===== config.mk =====
export PLATFORM = asap7
export DESIGN_NAME = ex_stage
export DESIGN_NICKNAME = d
export VERILOG_FILES = /design/src/rtl/ex_stage.sv
export SDC_FILE = /design/constraint.sdc
export NUM_CORES = 1
export LEC_CHECK = 0
export ABC_CLOCK_PERIOD_IN_PS = 1430
export BUFFER_PORTS_ARGS = -buffer_cell BUFx2_ASAP7_75t_R
export CORE_MARGIN = 2.5
export CORE_UTILIZATION = 35
export CORNER = TC
export CTS_CLUSTER_DIAMETER = 5
export DETAILED_ROUTE_END_ITERATION = 7
export PLACE_DENSITY = 0.56
export SYNTH_ARGS = -nofsm -noshare
export SYNTH_HDL_FRONTEND = slang
export SYNTH_SLANG_ARGS = --single-unit

===== constraint.sdc =====
# times in ps, capacitances in fF
create_clock -name clk -period 1430 [get_ports clk]
set_clock_uncertainty 10 [all_clocks]
set_input_delay 71.5 -clock clk [delete_from_list [all_inputs] [get_ports clk]]
set_output_delay 71.5 -clock clk [all_outputs]
set_load 3 [all_outputs]

===== src/rtl/ex_stage.sv =====
// Execute stage of the 16-bit pipeline. It selects forwarded operands, evaluates the ALU
// (MUL is an iterative shift-add), and drives the EX/MEM pipeline register.
module ex_stage #(
  parameter int DATA_WIDTH = 16,
  parameter int ADDR_WIDTH = 8,
  parameter int IMM8_WIDTH = 8,
  parameter int REG_WIDTH  = 4,
  parameter int OP_WIDTH   = 4
) (
  input  logic                  clk,
  input  logic                  rst,
  input  logic [ADDR_WIDTH-1:0] PCE_i,
  input  logic [DATA_WIDTH-1:0] rd1E_i,
  input  logic [DATA_WIDTH-1:0] rd2E_i,
  input  logic [IMM8_WIDTH-1:0] imm8E_i,
  input  logic [REG_WIDTH-1:0]  rsE_i,
  input  logic [REG_WIDTH-1:0]  WriteRegE_i,
  input  logic [OP_WIDTH-1:0]   AluOpE_i,
  input  logic                  AluSrcE_i,
  input  logic                  RegWriteE_i,
  input  logic                  BranchE_i,
  input  logic                  MemReadE_i,
  input  logic                  MemWriteE_i,
  input  logic                  MemToRegE_i,
  input  logic                  MovE_i,
  input  logic [1:0]            ForwardAE_i,
  input  logic [1:0]            ForwardBE_i,
  input  logic [DATA_WIDTH-1:0] alu_outM_fwd_i,
  input  logic [DATA_WIDTH-1:0] ResultW_i,
  input  logic                  stall_EX_MEM_i,
  input  logic                  flush_EX_MEM_i,
  output logic [ADDR_WIDTH-1:0] PCM_o,
  output logic [DATA_WIDTH-1:0] alu_outM_o,
  output logic [DATA_WIDTH-1:0] WriteDataM_o,
  output logic [IMM8_WIDTH-1:0] imm8M_o,
  output logic [REG_WIDTH-1:0]  rsM_o,
  output logic [REG_WIDTH-1:0]  WriteRegM_o,
  output logic                  RegWriteM_o,
  output logic                  BranchM_o,
  output logic                  MemReadM_o,
  output logic                  MemWriteM_o,
  output logic                  MemToRegM_o,
  output logic                  MovM_o,
  output logic                  mul_stall_o
);

  localparam int CNT_WIDTH = $clog2(DATA_WIDTH + 1);
  localparam logic [CNT_WIDTH-1:0] LAST_STEP = CNT_WIDTH'(DATA_WIDTH - 1);

  localparam logic [OP_WIDTH-1:0] OP_ADD = OP_WIDTH'(0);
  localparam logic [OP_WIDTH-1:0] OP_SUB = OP_WIDTH'(1);
  localparam logic [OP_WIDTH-1:0] OP_AND = OP_WIDTH'(2);
  localparam logic [OP_WIDTH-1:0] OP_OR  = OP_WIDTH'(3);
  localparam logic [OP_WIDTH-1:0] OP_XOR = OP_WIDTH'(4);
  localparam logic [OP_WIDTH-1:0] OP_NOT = OP_WIDTH'(5);
  localparam logic [OP_WIDTH-1:0] OP_SLL = OP_WIDTH'(6);
  localparam logic [OP_WIDTH-1:0] OP_SRL = OP_WIDTH'(7);
  localparam logic [OP_WIDTH-1:0] OP_SRA = OP_WIDTH'(8);
  localparam logic [OP_WIDTH-1:0] OP_MUL = OP_WIDTH'(9);
  localparam logic [OP_WIDTH-1:0] OP_SLT = OP_WIDTH'(10);

  typedef enum logic [1:0] {IDLE, BUSY, DONE} mulState_t;

  typedef struct packed {
    logic regWrite;
    logic branch;
    logic memRead;
    logic memWrite;
    logic memToReg;
    logic mov;
  } ctrl_t;

  mulState_t             state, stateNext;
  ctrl_t                 ctrlE, ctrlM;
  logic [DATA_WIDTH-1:0] srcA, fwdB, srcB, immExt, aluResult;
  logic [DATA_WIDTH-1:0] mcand, mplier, acc;
  logic [CNT_WIDTH-1:0]  stepCnt;
  logic [3:0]            shamt;
  logic                  isMul;

  assign ctrlE  = {RegWriteE_i, BranchE_i, MemReadE_i, MemWriteE_i, MemToRegE_i, MovE_i};
  assign immExt = {{(DATA_WIDTH-IMM8_WIDTH){imm8E_i[IMM8_WIDTH-1]}}, imm8E_i};
  assign srcB   = AluSrcE_i ? immExt : fwdB;
  assign shamt  = srcB[3:0];
  assign isMul  = (AluOpE_i == OP_MUL);

  // NOTE: every signal assigned in an always_comb gets a default first, so no path
  // through the block leaves it unassigned and no latch is inferred.
  always_comb begin
    srcA = rd1E_i;
    fwdB = rd2E_i;
    case (ForwardAE_i)
      2'b01:   srcA = ResultW_i;
      2'b10:   srcA = alu_outM_fwd_i;
      default: srcA = rd1E_i;
    endcase
    case (ForwardBE_i)
      2'b01:   fwdB = ResultW_i;
      2'b10:   fwdB = alu_outM_fwd_i;
      default: fwdB = rd2E_i;
    endcase
  end

  always_comb begin
    aluResult = srcB;
    case (AluOpE_i)
      OP_ADD:  aluResult = srcA + srcB;
      OP_SUB:  aluResult = srcA - srcB;
      OP_AND:  aluResult = srcA & srcB;
      OP_OR:   aluResult = srcA | srcB;
      OP_XOR:  aluResult = srcA ^ srcB;
      OP_NOT:  aluResult = ~srcA;
      OP_SLL:  aluResult = srcA << shamt;
      OP_SRL:  aluResult = srcA >> shamt;
      OP_SRA:  aluResult = $unsigned($signed(srcA) >>> shamt);
      OP_MUL:  aluResult = acc;
      OP_SLT:  aluResult = {{(DATA_WIDTH-1){1'b0}}, ($signed(srcA) < $signed(srcB))};
      default: aluResult = srcB;
    endcase
  end

  // NOTE: sequential state uses non-blocking assignments so every register samples
  // the pre-edge values, independent of block ordering.
  always_ff @(posedge clk) begin
    if (!rst || flush_EX_MEM_i) state <= IDLE;
    else if (!stall_EX_MEM_i)   state <= stateNext;
  end

  always_comb begin
    stateNext   = state;
    mul_stall_o = 1'b0;
    case (state)
      IDLE: if (isMul && !flush_EX_MEM_i) begin
        stateNext   = BUSY;
        mul_stall_o = 1'b1;
      end
      BUSY: begin
        mul_stall_o = 1'b1;
        if (stepCnt == LAST_STEP) stateNext = DONE;
      end
      DONE:    stateNext = IDLE;
      default: stateNext = IDLE;
    endcase
  end

  // Operands are captured at start, so forwarding changes while BUSY are ignored.
  always_ff @(posedge clk) begin
    if (!rst) begin
      mcand   <= '0;
      mplier  <= '0;
      acc     <= '0;
      stepCnt <= '0;
    end else if (!stall_EX_MEM_i && !flush_EX_MEM_i) begin
      if (state == IDLE && isMul) begin
        mcand   <= srcA;
        mplier  <= srcB;
        acc     <= '0;
        stepCnt <= '0;
      end else if (state == BUSY) begin
        if (mplier[0]) acc <= acc + mcand;
        mcand   <= mcand << 1;
        mplier  <= mplier >> 1;
        stepCnt <= stepCnt + CNT_WIDTH'(1);
      end
    end
  end

  always_ff @(posedge clk) begin
    if (!rst || flush_EX_MEM_i) begin
      PCM_o        <= '0;
      alu_outM_o   <= '0;
      WriteDataM_o <= '0;
      imm8M_o      <= '0;
      rsM_o        <= '0;
      WriteRegM_o  <= '0;
      ctrlM        <= '0;
    end else if (!stall_EX_MEM_i) begin
      if (mul_stall_o) begin
        ctrlM <= '0;
      end else begin
        PCM_o        <= PCE_i;
        alu_outM_o   <= aluResult;
        WriteDataM_o <= fwdB;
        imm8M_o      <= imm8E_i;
        rsM_o        <= rsE_i;
        WriteRegM_o  <= WriteRegE_i;
        ctrlM        <= ctrlE;
      end
    end
  end

  assign RegWriteM_o = ctrlM.regWrite;
  assign BranchM_o   = ctrlM.branch;
  assign MemReadM_o  = ctrlM.memRead;
  assign MemWriteM_o = ctrlM.memWrite;
  assign MemToRegM_o = ctrlM.memToReg;
  assign MovM_o      = ctrlM.mov;

endmodule

==> results of run 1 <==
## logic make-up after synthesis
logic type	Yosys count	synth area share
AO/OA/AOI/OAI	555	0.3725
flip-flops	117	0.1906
AND/OR/NAND/NOR	537	0.2689
XOR/XNOR	54	0.04855
buffers and inverters	280	0.09522
adder cells (fa/ha/maj)	32	0.02427
## power by group through the flow
stage / registers (W) / clock network [W] / logic (W)
6_report: 0.000103 / 0.000169 / 0.000152
2_1_floorplan: 0.000105 / 0 / 0.000126
3_5_place_dp: 0.000105 / 0 / 0.000150
5_1_grt: 0.000103 / 0.000174 / 0.000157
3_3_place_gp: 0.000105 / 0 / 0.000149
4_1_cts: 0.000103 / 0.000170 / 0.000150
## layout by cell type, fill, tap and decap left out, types with 6 or more instances in the layout
| cell type | Yosys | layout |
|---|---|---|
| OR3x1 | 65 | 65 |
| OAI21x1 | 35 | 35 |
| OR4x1 | 10 | 10 |
| OAI22x1 | 8 | 8 |
| AND4x1 | 15 | 15 |
| NAND2x1 | 140 | 140 |
| DFFHQNx1 | 117 | 117 |
| AO221x1 | 29 | 29 |
| OA211x2 | 133 | 133 |
| MAJx2 | 30 | 30 |
| OA21x2 | 74 | 74 |
| AO32x1 | 13 | 13 |
| INVx1 | 147 | 146 |
| AND3x1 | 57 | 57 |
| BUFx3 | 20 | 11 |
| AOI211x1 | 13 | 13 |
| AOI221x1 | 12 | 12 |
| BUFx16f | 0 | 16 |
| AND2x2 | 77 | 77 |
| OR5x1 | 8 | 8 |
| AO21x1 | 133 | 133 |
| AOI21x1 | 33 | 33 |
| OA31x2 | 6 | 6 |
| AO22x1 | 9 | 9 |
| OA222x2 | 32 | 32 |
| OR2x2 | 62 | 62 |
| XNOR2x2 | 43 | 43 |
| XOR2x2 | 9 | 9 |
| BUFx2 | 102 | 169 |
| NOR2x1 | 94 | 94 |
| OA22x2 | 10 | 10 |
## layout make-up
cell class | count | area [µm²]
Tap cell | 166 | 4.841
Clock inverter | 6 | 0.4811
Timing Repair Buffer | 181 | 13.43
Multi-Input combinational cell | 1178 | 127.8
Clock buffer | 26 | 7.757
Sequential cell | 117 | 34.12
Fill cell | 2484 | 310.8
Inverter | 150 | 6.619
## flip-flops by register name, summed over array words and instances, names as in the netlist, 2 cells and up
register / count
imm8M_o: 8
WriteRegM_o: 4
PCM_o: 8
stepCnt: 5
mcand: 16
alu_outM_o: 16
mplier: 16
state: 2
WriteDataM_o: 16
rsM_o: 4
acc: 16
## path summary, 6_finish.rpt
path / slack, ps / end / start / cells after the start
max: 766 / alu_outM_o[6] / ForwardBE_i[1] / 16
min: 32 / PCM_o[6] / PCE_i[6] / 3
max reg2reg: 937 / acc[14] / acc[1] / 13
min reg2reg: 50 / alu_outM_o[3] / alu_outM_o[3] / 1
## synth_stat cells, types with 5 or more instances
master | n | area share
INVx1 | 147 | 0.036
NAND2x1 | 140 | 0.068
AO21x1 | 133 | 0.065
OA211x2 | 133 | 0.087
DFFHQNx1 | 117 | 0.19
BUFx2 | 102 | 0.042
NOR2x1 | 94 | 0.046
AND2x2 | 77 | 0.038
OA21x2 | 74 | 0.042
OR3x1 | 65 | 0.032
OR2x2 | 62 | 0.030
AND3x1 | 57 | 0.028
XNOR2x2 | 43 | 0.039
OAI21x1 | 35 | 0.023
AOI21x1 | 33 | 0.022
OA222x2 | 32 | 0.031
MAJx2 | 30 | 0.022
AO221x1 | 29 | 0.024
BUFx3 | 20 | 0.0098
AND4x1 | 15 | 0.0086
AO32x1 | 13 | 0.0085
AOI211x1 | 13 | 0.013
AOI221x1 | 12 | 0.014
OA22x2 | 10 | 0.0081
OR4x1 | 10 | 0.0057
AO22x1 | 9 | 0.0066
XOR2x2 | 9 | 0.0081
OAI22x1 | 8 | 0.0065
OR5x1 | 8 | 0.0052
BUFx6f | 6 | 0.0049
OA31x2 | 6 | 0.0073
AO31x2 | 5 | 0.0065
## critical path, cell delays in order
cell	delay [ps]
BUFx2	14
BUFx3	74
INVx1	66
AOI21x1	28
AO221x1	32
BUFx3	42
INVx1	39
BUFx3	60
AO21x1	46
AO211x2	29
AO222x2	44
NAND2x1	17
OAI22x1	15
OA21x2	27
OR5x1	45
OA211x2	36
## per-layer routing
metal,up-vias,global-route usage
M1,5790,-
M2,8849,0.2160
M3,1350,0.1661
M4,179,0.04509
M5,2,0.02646
M6,0,0
M7,-,0
## per-stage QoR
step	hold WS, ps	setup WS, ps	cell area (µm²)	util
after floorplan	46.30	822.9	179.0	-
after global placement	48.72	709.2	186.7	0.3691
after detailed placement	49.61	704.4	186.8	0.3694
after CTS	27.38	779.8	195.1	0.3857
after global routing	29.16	756.6	195.1	0.3857
final	32.24	766.3	195.1	0.3857
==> reports/qor.yml, run 1 <==
status: "finished, final reports clean"
final-hold-violation-count: 0
power_density_mw_per_mm2: 2173
netlist_instances: 1575
wl_m3_um: 2632
swShare: 0.3273
yosys_warnings: 1
netSwitchingPower_w: 0.0001387
leakage_nw: 169.7
drt_wl_total_um: 6098
cap_violations: 0
finalCritPeriodShare: 0.4641
antenna_left: 0
root_buffer: "BUFx8"
critPathKind: "in -> reg"
tightest_slew_ps: 260.8
antenna_cells: 0
critPathLaunchType: "primary input"
finalSetupViolCount: 0
synth_area_per_cell_um2: 0.1137
drtIter0Drc: 447
pwr-share-clk: 0.399
synth_seq_cells: 117
die-area_um2: 762.5
slew_headroom: 0.1850
holdBufCountCts: 0
ctsResizeCount: 0
fin_crit_ps: 663.7
p_int_w: 0.0002849
clock_sinks: 117
num-nets-final: 1754
rsz0062_at_grt: "false"
cts_buffer_depth: 2
numCtsBuffers: 17
grt_pass1_vias: 13490
io_pins: 170
routabilityCongestion: 0.6236
dp_cells: 1792
h-tree-depth: 4
die_w_um: 27.61
arrival_ps: 720
port_buffers: 169
syn-cell-area_um2: 179.0
ys.flop_type: "DFFHQNx1"
min_path_type: "in -> reg"
gr-usage-all-layers: 0.09255
cp.required_ps: 1486
num_vias: 16170
m4_length_um: 856
die_h_um: 27.61
hpwl_um: 4642
path_clk_slew_ps: 12
viasPerCell: 8.865
total_power_w: 0.0004238
core_area_um2: 505.8
dr.pass1.iters: 4
p_comb_frac: 0.359
clk_latency_ps: 80
grt_pass1_wl_um: 8636
ys_async_sr_fraction: 0
wl_per_cell_um: 3.343
seqPwrFrac: 0.242
critPathMaxFanout: 62
slew_violations: 0
post-route-drc-count: 0
crit_path_end_kind: "register"
cts_tree: "done"
start_util: 0.3539
synth_cell_type_count: 46
drive_gt1_frac: 0.4252
synth_nets: 1684
area_growth_pct: 8.984
grt_start_max_net_pins: 68
cts_setup_buffers: 0
fmax_ghz: 1.507
tns_ps: 0
rows: 83
fin_cells: 1824
yosysSeqAreaShare: 0.1906
overflow: 0
wl_m2_um: 2361
peakVddDrop_mv: 1.031
No activity file was read; power rests on OpenSTA's default activity.
==> inputs of run 2 (changes only) <==
Settings changed: ABC_CLOCK_PERIOD_IN_PS 1430 to 588, PLACE_DENSITY 0.56 to 0.58.
Clock period 1430 ps to 588 ps, I/O delays scaled along.
==> run 2 against run 1 <==
Sequential share of layout area shrank 0.32 points. Largest power group is now combinational logic. Sequential power is 140% higher. Die area did not move.
==> reports/qor.yml, run 2 (synthesis gave the netlist of run 1 again) <==
p_int_w: 0.0006613  # +130%
cp.required_ps: 648  # -838 ps
grt_pass1_vias: 13800  # +2.3%
fin_cells: 1878  # +3.0%
dr.pass1.iters: 5  # +1
die-area_um2: 762.5  # unchanged
die_w_um: 27.61  # unchanged
wl_per_cell_um: 3.217  # -3.8%
start_util: 0.3539  # unchanged
rows: 83  # unchanged
finalSetupViolCount: 0  # unchanged
placed_area_um2: 188.9  # +1.1%
drive_gt1_frac: 0.4428  # +0.01755
gr-usage-all-layers: 0.09165  # -0.0009019
peakVddDrop_mv: 2.390  # +130%
num-nets-final: 1814  # +3.4%
post-route-drc-count: 0  # unchanged
antenna_cells: 0  # unchanged
io_pins: 170  # unchanged
swShare: 0.3286  # +0.001273
cts_buffer_depth: 2  # unchanged
num_vias: 16280  # +0.68%
slew_headroom: 0.2578  # +0.07274
slowest_delay_ps: 69  # -5 ps
root_buffer: "BUFx8"
fin_crit_ps: 488.2
crit_top_cell: "MAJx2"
layout_common_cells: "BUFx2, INVx1, NAND2x1, AO21x1, OA211x2"
finalCritPeriodShare: 0.8302
critPathMaxFanout: 5  # -92%
core_area_um2: 505.8  # unchanged
grt_pass1_wl_um: 8526  # -1.3%
leakage_nw: 173.2  # +2.0%
slowest_stage: "DFFHQNx1"
routabilityCongestion: 0.6402  # +2.7%
drtIter0Drc: 442  # -1.1%
critPathKind: "reg -> reg"
cts_tree: "done"
crit_path_end_kind: "register"
port_buffers: 169  # unchanged
design_area_um2: 198.7  # +1.9%
final-hold-violation-count: 0  # unchanged
multiInputGateArea_um2: 127.8  # unchanged
seq_area_um2: 34.12  # unchanged
fmax_ghz: 2.048
cap_violations: 0  # unchanged
arrival_ps: 548  # -172 ps
h-tree-depth: 4  # unchanged
clk_latency_ps: 82  # +2 ps
status: "finished, final reports clean"
path_cells: "INVx1 > FAx1 > MAJx2 > OA221x2 > OR5x1 > AOI22x1 > AOI211x1 > NOR2x1 > MAJx2 > MAJx2 > XNOR2x2 > OR4x1 > NAND3x1"
tightest_slew_ps: 237.5  # -23.28 ps
tns_ps: 0  # unchanged
overflow: 0  # unchanged
num-fill-cells: 2519  # +1.4%
cts_setup_buffers: 0  # unchanged
area_growth_pct: 11.02
clock_sinks: 117  # unchanged
rsz0062_at_grt: "false"
netSwitchingPower_w: 0.0003237  # +130%
hpwl_um: 4779  # +2.9%
die_h_um: 27.61  # unchanged
p_comb_frac: 0.384  # +0.025
viasPerCell: 8.669  # -2.2%
power_density_mw_per_mm2: 4957  # +130%
pwr-share-clk: 0.363  # -0.036
min_path_type: "in -> reg"
cp_top_family: "simple AND/OR/NAND/NOR gates"
seqPwrFrac: 0.253  # +0.011
antenna_left: 0  # unchanged
numCtsBuffers: 17  # unchanged
critPathLaunchType: "register"
dp_cells: 1813  # +1.2%
layout_commonest_cell: "BUFx2"
path_clk_slew_ps: 12  # about the same
path_buf_inv: 1  # -5
grt_start_max_net_pins: 60  # -12%
slew_violations: 0  # unchanged
drt_wl_total_um: 6042  # -0.92%
run 2: metrics by stage:
stage / hold WS (ps) / power [W] / util / setup WS (ps)
finish: 2.161 / 0.0009851 / 0.3929 / 99.83
global route: 0.9929 / 0.001011 / 0.3929 / 88.72
CTS: 1.846 / 0.0009844 / 0.3929 / 101.8
detailed placement: 48.70 / 0.0006240 / 0.3734 / 67.19
global placement: 48.15 / 0.0006231 / 0.3734 / 69.61
floorplan: 42.07 / 0.0005608 / - / 23.00
run 2: layout make-up:
| class | instances | area share |
|---|---|---|
| repair buffers | 241 | 0.09230 |
| well taps | 166 | 0.02436 |
| inverters | 150 | 0.03324 |
| multi-input cells | 1178 | 0.6433 |
| clock inverters | 1 | 0.0003668 |
| clock buffers | 25 | 0.03478 |
| flip-flops and latches | 117 | 0.1717 |
run 2: worst register-to-register path, stage by stage (launching register included):
cell and delay (ps):
DFFHQNx1 69, INVx1 26, FAx1 34, MAJx2 40
OA221x2 42, OR5x1 47, AOI22x1 21, AOI211x1 19
NOR2x1 23, MAJx2 28, MAJx2 24, XNOR2x2 37
OR4x1 42, NAND3x1 15
run 2: what timing repair did:
item,4_1_cts,5_1_grt
gates resized for setup,0,0
endpoints found under the hold margin,47,0
hold buffers,39,0
run 2: power by group through the flow:
stage	clock network, W	logic (W)	registers [W]
after floorplan	0	0.000306	0.000255
after global placement	0	0.000368	0.000255
after detailed placement	0	0.000369	0.000255
after CTS	0.000361	0.000373	0.000250
after global routing	0.000370	0.000391	0.000250
final	0.000357	0.000378	0.000250
run 2: worst paths after layout:
| path | from | to | slack (ps) | cells past startpoint |
|---|---|---|---|---|
| worst max-delay path | acc[1] | acc[14] | 100 | 13 |
| worst min-delay path | rd2E_i[1] | WriteDataM_o[1] | 2 | 4 |
| worst max register to register | acc[1] | acc[14] | 100 | 13 |
| worst min register to register | WriteDataM_o[7] | WriteDataM_o[7] | 49 | 1 |
run 2: layer usage:
layer	vias to the layer above	wire, µm	track usage
M1	5903	-	-
M2	8897	2199	0.2026
M3	1300	2703	0.1718
M4	168	884	0.04802
M5	12	250	0.02573
M6	0	4	0
M7	-	0	0
==> inputs of run 3 (changes only) <==
Settings changed: ABC_AREA set to 1, ABC_CLOCK_PERIOD_IN_PS 588 to 490, PLACE_DENSITY 0.58 to 0.56.
Clock period 588 ps to 490 ps, I/O delays scaled along.
==> run 3 against run 2 <==
Final area rose by 8.8%. Cell count rose by 15%. Register-to-register slack got worse by 33 ps. Area after synthesis rose by 3.0%. Sequential share of layout area fell by 1.4 points. Largest cell class unchanged. Total power rose by 22%. First-iteration DRC count fell by 47%. Combinational power rose by 25%.
==> reports/qor.yml, run 3 <==
status: "finished, final reports clean"
io_pins: 170  # unchanged
grt_start_max_net_pins: 57  # -5.0%
core_area_um2: 519.3  # +2.7%
wl_per_cell_um: 2.919  # -9.3%
fmax_ghz: 2.365  # +15%
num-nets-final: 2095  # +15%
port_buffers: 169  # unchanged
crit_path_end_kind: "register"
clock_sinks: 117  # unchanged
arrival_ps: 483  # -65 ps
use_m3: 0.1883  # +0.01654
top_usage_layer: "M2"
synth_cell_type_count: 45  # -2.2%
antenna_left: 0  # unchanged
ys.flop_type: "DFFHQNx1"
dr.pass1.iters: 4  # -1
slew_violations: 0  # unchanged
reg2reg_from: "acc[1]"
die_h_um: 27.95  # +1.2%
hold_end: "WriteDataM_o[14]"
power_density_mw_per_mm2: 5561  # +12%
finalSetupViolCount: 0  # unchanged
cp.required_ps: 550  # -97 ps
root_buffer: "BUFx8"
syn-cell-area_um2: 184.3  # +3.0%
cts_setup_buffers: 0  # unchanged
yosysMostFrequentCell: "INVx1"
path_clk_slew_ps: 13  # about the same
peakVddDrop_mv: 2.595  # +8.5%
grt_pass1_wl_um: 9039  # +6.0%
use_m2: 0.1996  # -0.002957
critPathMaxFanout: 5  # unchanged
post-synth-top-area-cell: "DFFHQNx1"
drive_gt1_frac: 0.3467  # -0.09608
drt_wl_total_um: 6325  # +4.7%
final-hold-violation-count: 0  # unchanged
finalCritPeriodShare: 0.8630  # +0.03275
h-tree-depth: 4  # unchanged
rows: 84  # +1.2%
gr-usage-all-layers: 0.09466  # +0.003013
die_w_um: 27.95  # +1.2%
yosys_warnings: 1  # unchanged
antenna_cells: 0  # unchanged
hold_start: "rd2E_i[14]"
num_vias: 16420  # +0.85%
slowest_stage: "DFFHQNx1"
layout_commonest_cell: "BUFx2"
overflow: 0  # unchanged
slew_headroom: 0.3141  # +0.05634
tightest_slew_ps: 219.5  # -18.03 ps
layout_common_cells: "BUFx2, INVx1, NAND2x1, NOR2x1, OAI21x1"
hpwl_um: 5182  # +8.4%
critPathKind: "reg -> reg"
synth_seq_cells: 117  # unchanged
cts_tree: "done"
cap_violations: 0  # unchanged
fin_crit_ps: 422.9  # -65.31 ps
synth_area_per_cell_um2: 0.1076  # -5.3%
grt_pass1_vias: 14720  # +6.7%
timing.rr.end: "acc[12]"
crit_top_cell: "AOI21x1"
synth_nets: 1822  # +8.2%
viasPerCell: 7.577  # -13%
r2r_slack_ps: 67  # -33 ps
routabilityCongestion: 0.6417  # +0.23%
tns_ps: 0  # unchanged
yosys.area.top_type_share: 0.1851  # -0.005488
rsz0062_at_grt: "false"
netlist_instances: 1713  # +8.8%
drtIter0Drc: 236  # -47%
start_util: 0.3549  # +0.001060
leakage_nw: 192.1  # +11%
die-area_um2: 781.0  # +2.4%
path_cells: "INVx1 > FAx1 > INVx1 > AND3x1 > OA21x2 > NAND2x1 > AOI21x1 > OAI21x1 > AOI21x1 > AOI21x1 > XOR2x2 > NOR2x1 > AO21x1 > AND2x2"
slowest_delay_ps: 81  # +13 ps
m4_usage: 0.03598  # -0.01204
post-route-drc-count: 0  # unchanged
fin_hold_ws_ps: 2.893  # +0.7312 ps
area_growth_pct: 17.32
critPathLaunchType: "register"
hold_depth: 4  # unchanged
yosysSeqAreaShare: 0.1851  # -0.005488
min_path_type: "in -> reg"
r2r.worst_path.cells: 14  # +1
synth_common_cells: "INVx1, NAND2x1, NOR2x1"
numCtsBuffers: 17  # unchanged
yosys-top-cells-area: "DFFHQNx1, NAND2x1, OAI21x1"
ys_async_sr_fraction: 0  # unchanged
cts_buffer_depth: 2  # unchanged
clk_latency_ps: 85  # +3 ps
[run 3: cell types whose count changed after synthesis, sizes merged, moves of 32 or more]
| cell | change |
|---|---|
| OR3 | -37 |
| OA21 | +36 |
| OR2 | -56 |
| XNOR2 | -38 |
| NAND2 | +61 |
| NOR2 | +62 |
| NAND3 | +45 |
| AOI21 | +76 |
| OA222 | -32 |
| AND2 | +50 |
| OA211 | -120 |
| INV | +124 |
| BUF | -57 |
| OAI21 | +102 |
[run 3: critical path: cells and delay by family, from the launching register on]
family | cells | cell delay [ps]
AO/OA/AOI/OAI | 6 | 130
AND/OR/NAND/NOR | 4 | 73
adder cells (fa/ha/maj) | 1 | 25
XOR/XNOR | 1 | 37
flip-flops | 1 | 81
buffers and inverters | 2 | 49
[run 3: worst max-delay path by stage]
stage	endpoint	start	slack [ps]
3_5_place_dp	alu_outM_o[14]	ForwardAE_i[0]	6
2_1_floorplan	alu_outM_o[10]	ForwardBE_i[0]	29
5_1_grt	acc[12]	acc[1]	58
6_report	acc[12]	acc[1]	67
3_3_place_gp	alu_outM_o[14]	ForwardAE_i[0]	6
4_1_cts	acc[12]	acc[1]	75
[run 3: logic make-up (layout without fill, tap and decap cells)]
kind of cell,after synthesis,in the layout,share of synthesized area
AO/OA/AOI/OAI,576,576,0.3499
AND/OR/NAND/NOR,631,631,0.3297
buffers and inverters,347,633,0.09912
flip-flops,117,117,0.1851
adder cells (fa/ha/maj),8,8,0.006487
XOR/XNOR,34,34,0.02967
[run 3: metal layers]
layer	vias up	routed length, µm
M1	6197	-
M4	223	736
M2	8824	2225
M5	6	363
M6	0	4
M3	1169	2995
M7	-	0
[run 3: cell type report]
class                           instances  area (µm²)
Multi-Input combinational cell       1249       131.9
Tap cell                              168       4.899
Clock buffer                           19       5.628
Inverter                              274       12.25
Clock inverter                         13       2.245
Sequential cell                       117       34.12
Timing Repair Buffer                  327       25.17
Fill cell                            2694       303.1
[run 3: metrics by stage]
stage               cells    util   power, W  worst slack (ps)  area (µm²)
floorplan            1713       -  0.0006650             29.12       184.3
finish               2167  0.4164   0.001202             67.15       216.2
detailed placement   2036  0.3873  0.0007566             5.662       201.1
CTS                  2167  0.4164   0.001199             75.16       216.2
global route         2167  0.4164   0.001233             57.53       216.2
global placement     2036  0.3873  0.0007563             5.919       201.1
[run 3: power breakdown]
part / total [W] / internal [W] / switching (W)
clock: 0.000434 / 0.000260 / 0.000174
combinational: 0.000473 / 0.000173 / 0.000300
sequential: 0.000296 / 0.000293 / 0.00000224
[run 3: timing repair]
item                                   4_1_cts  5_1_grt
resized for setup                            0        0
hold buffers                                99        0
endpoints found under the hold margin       40        0
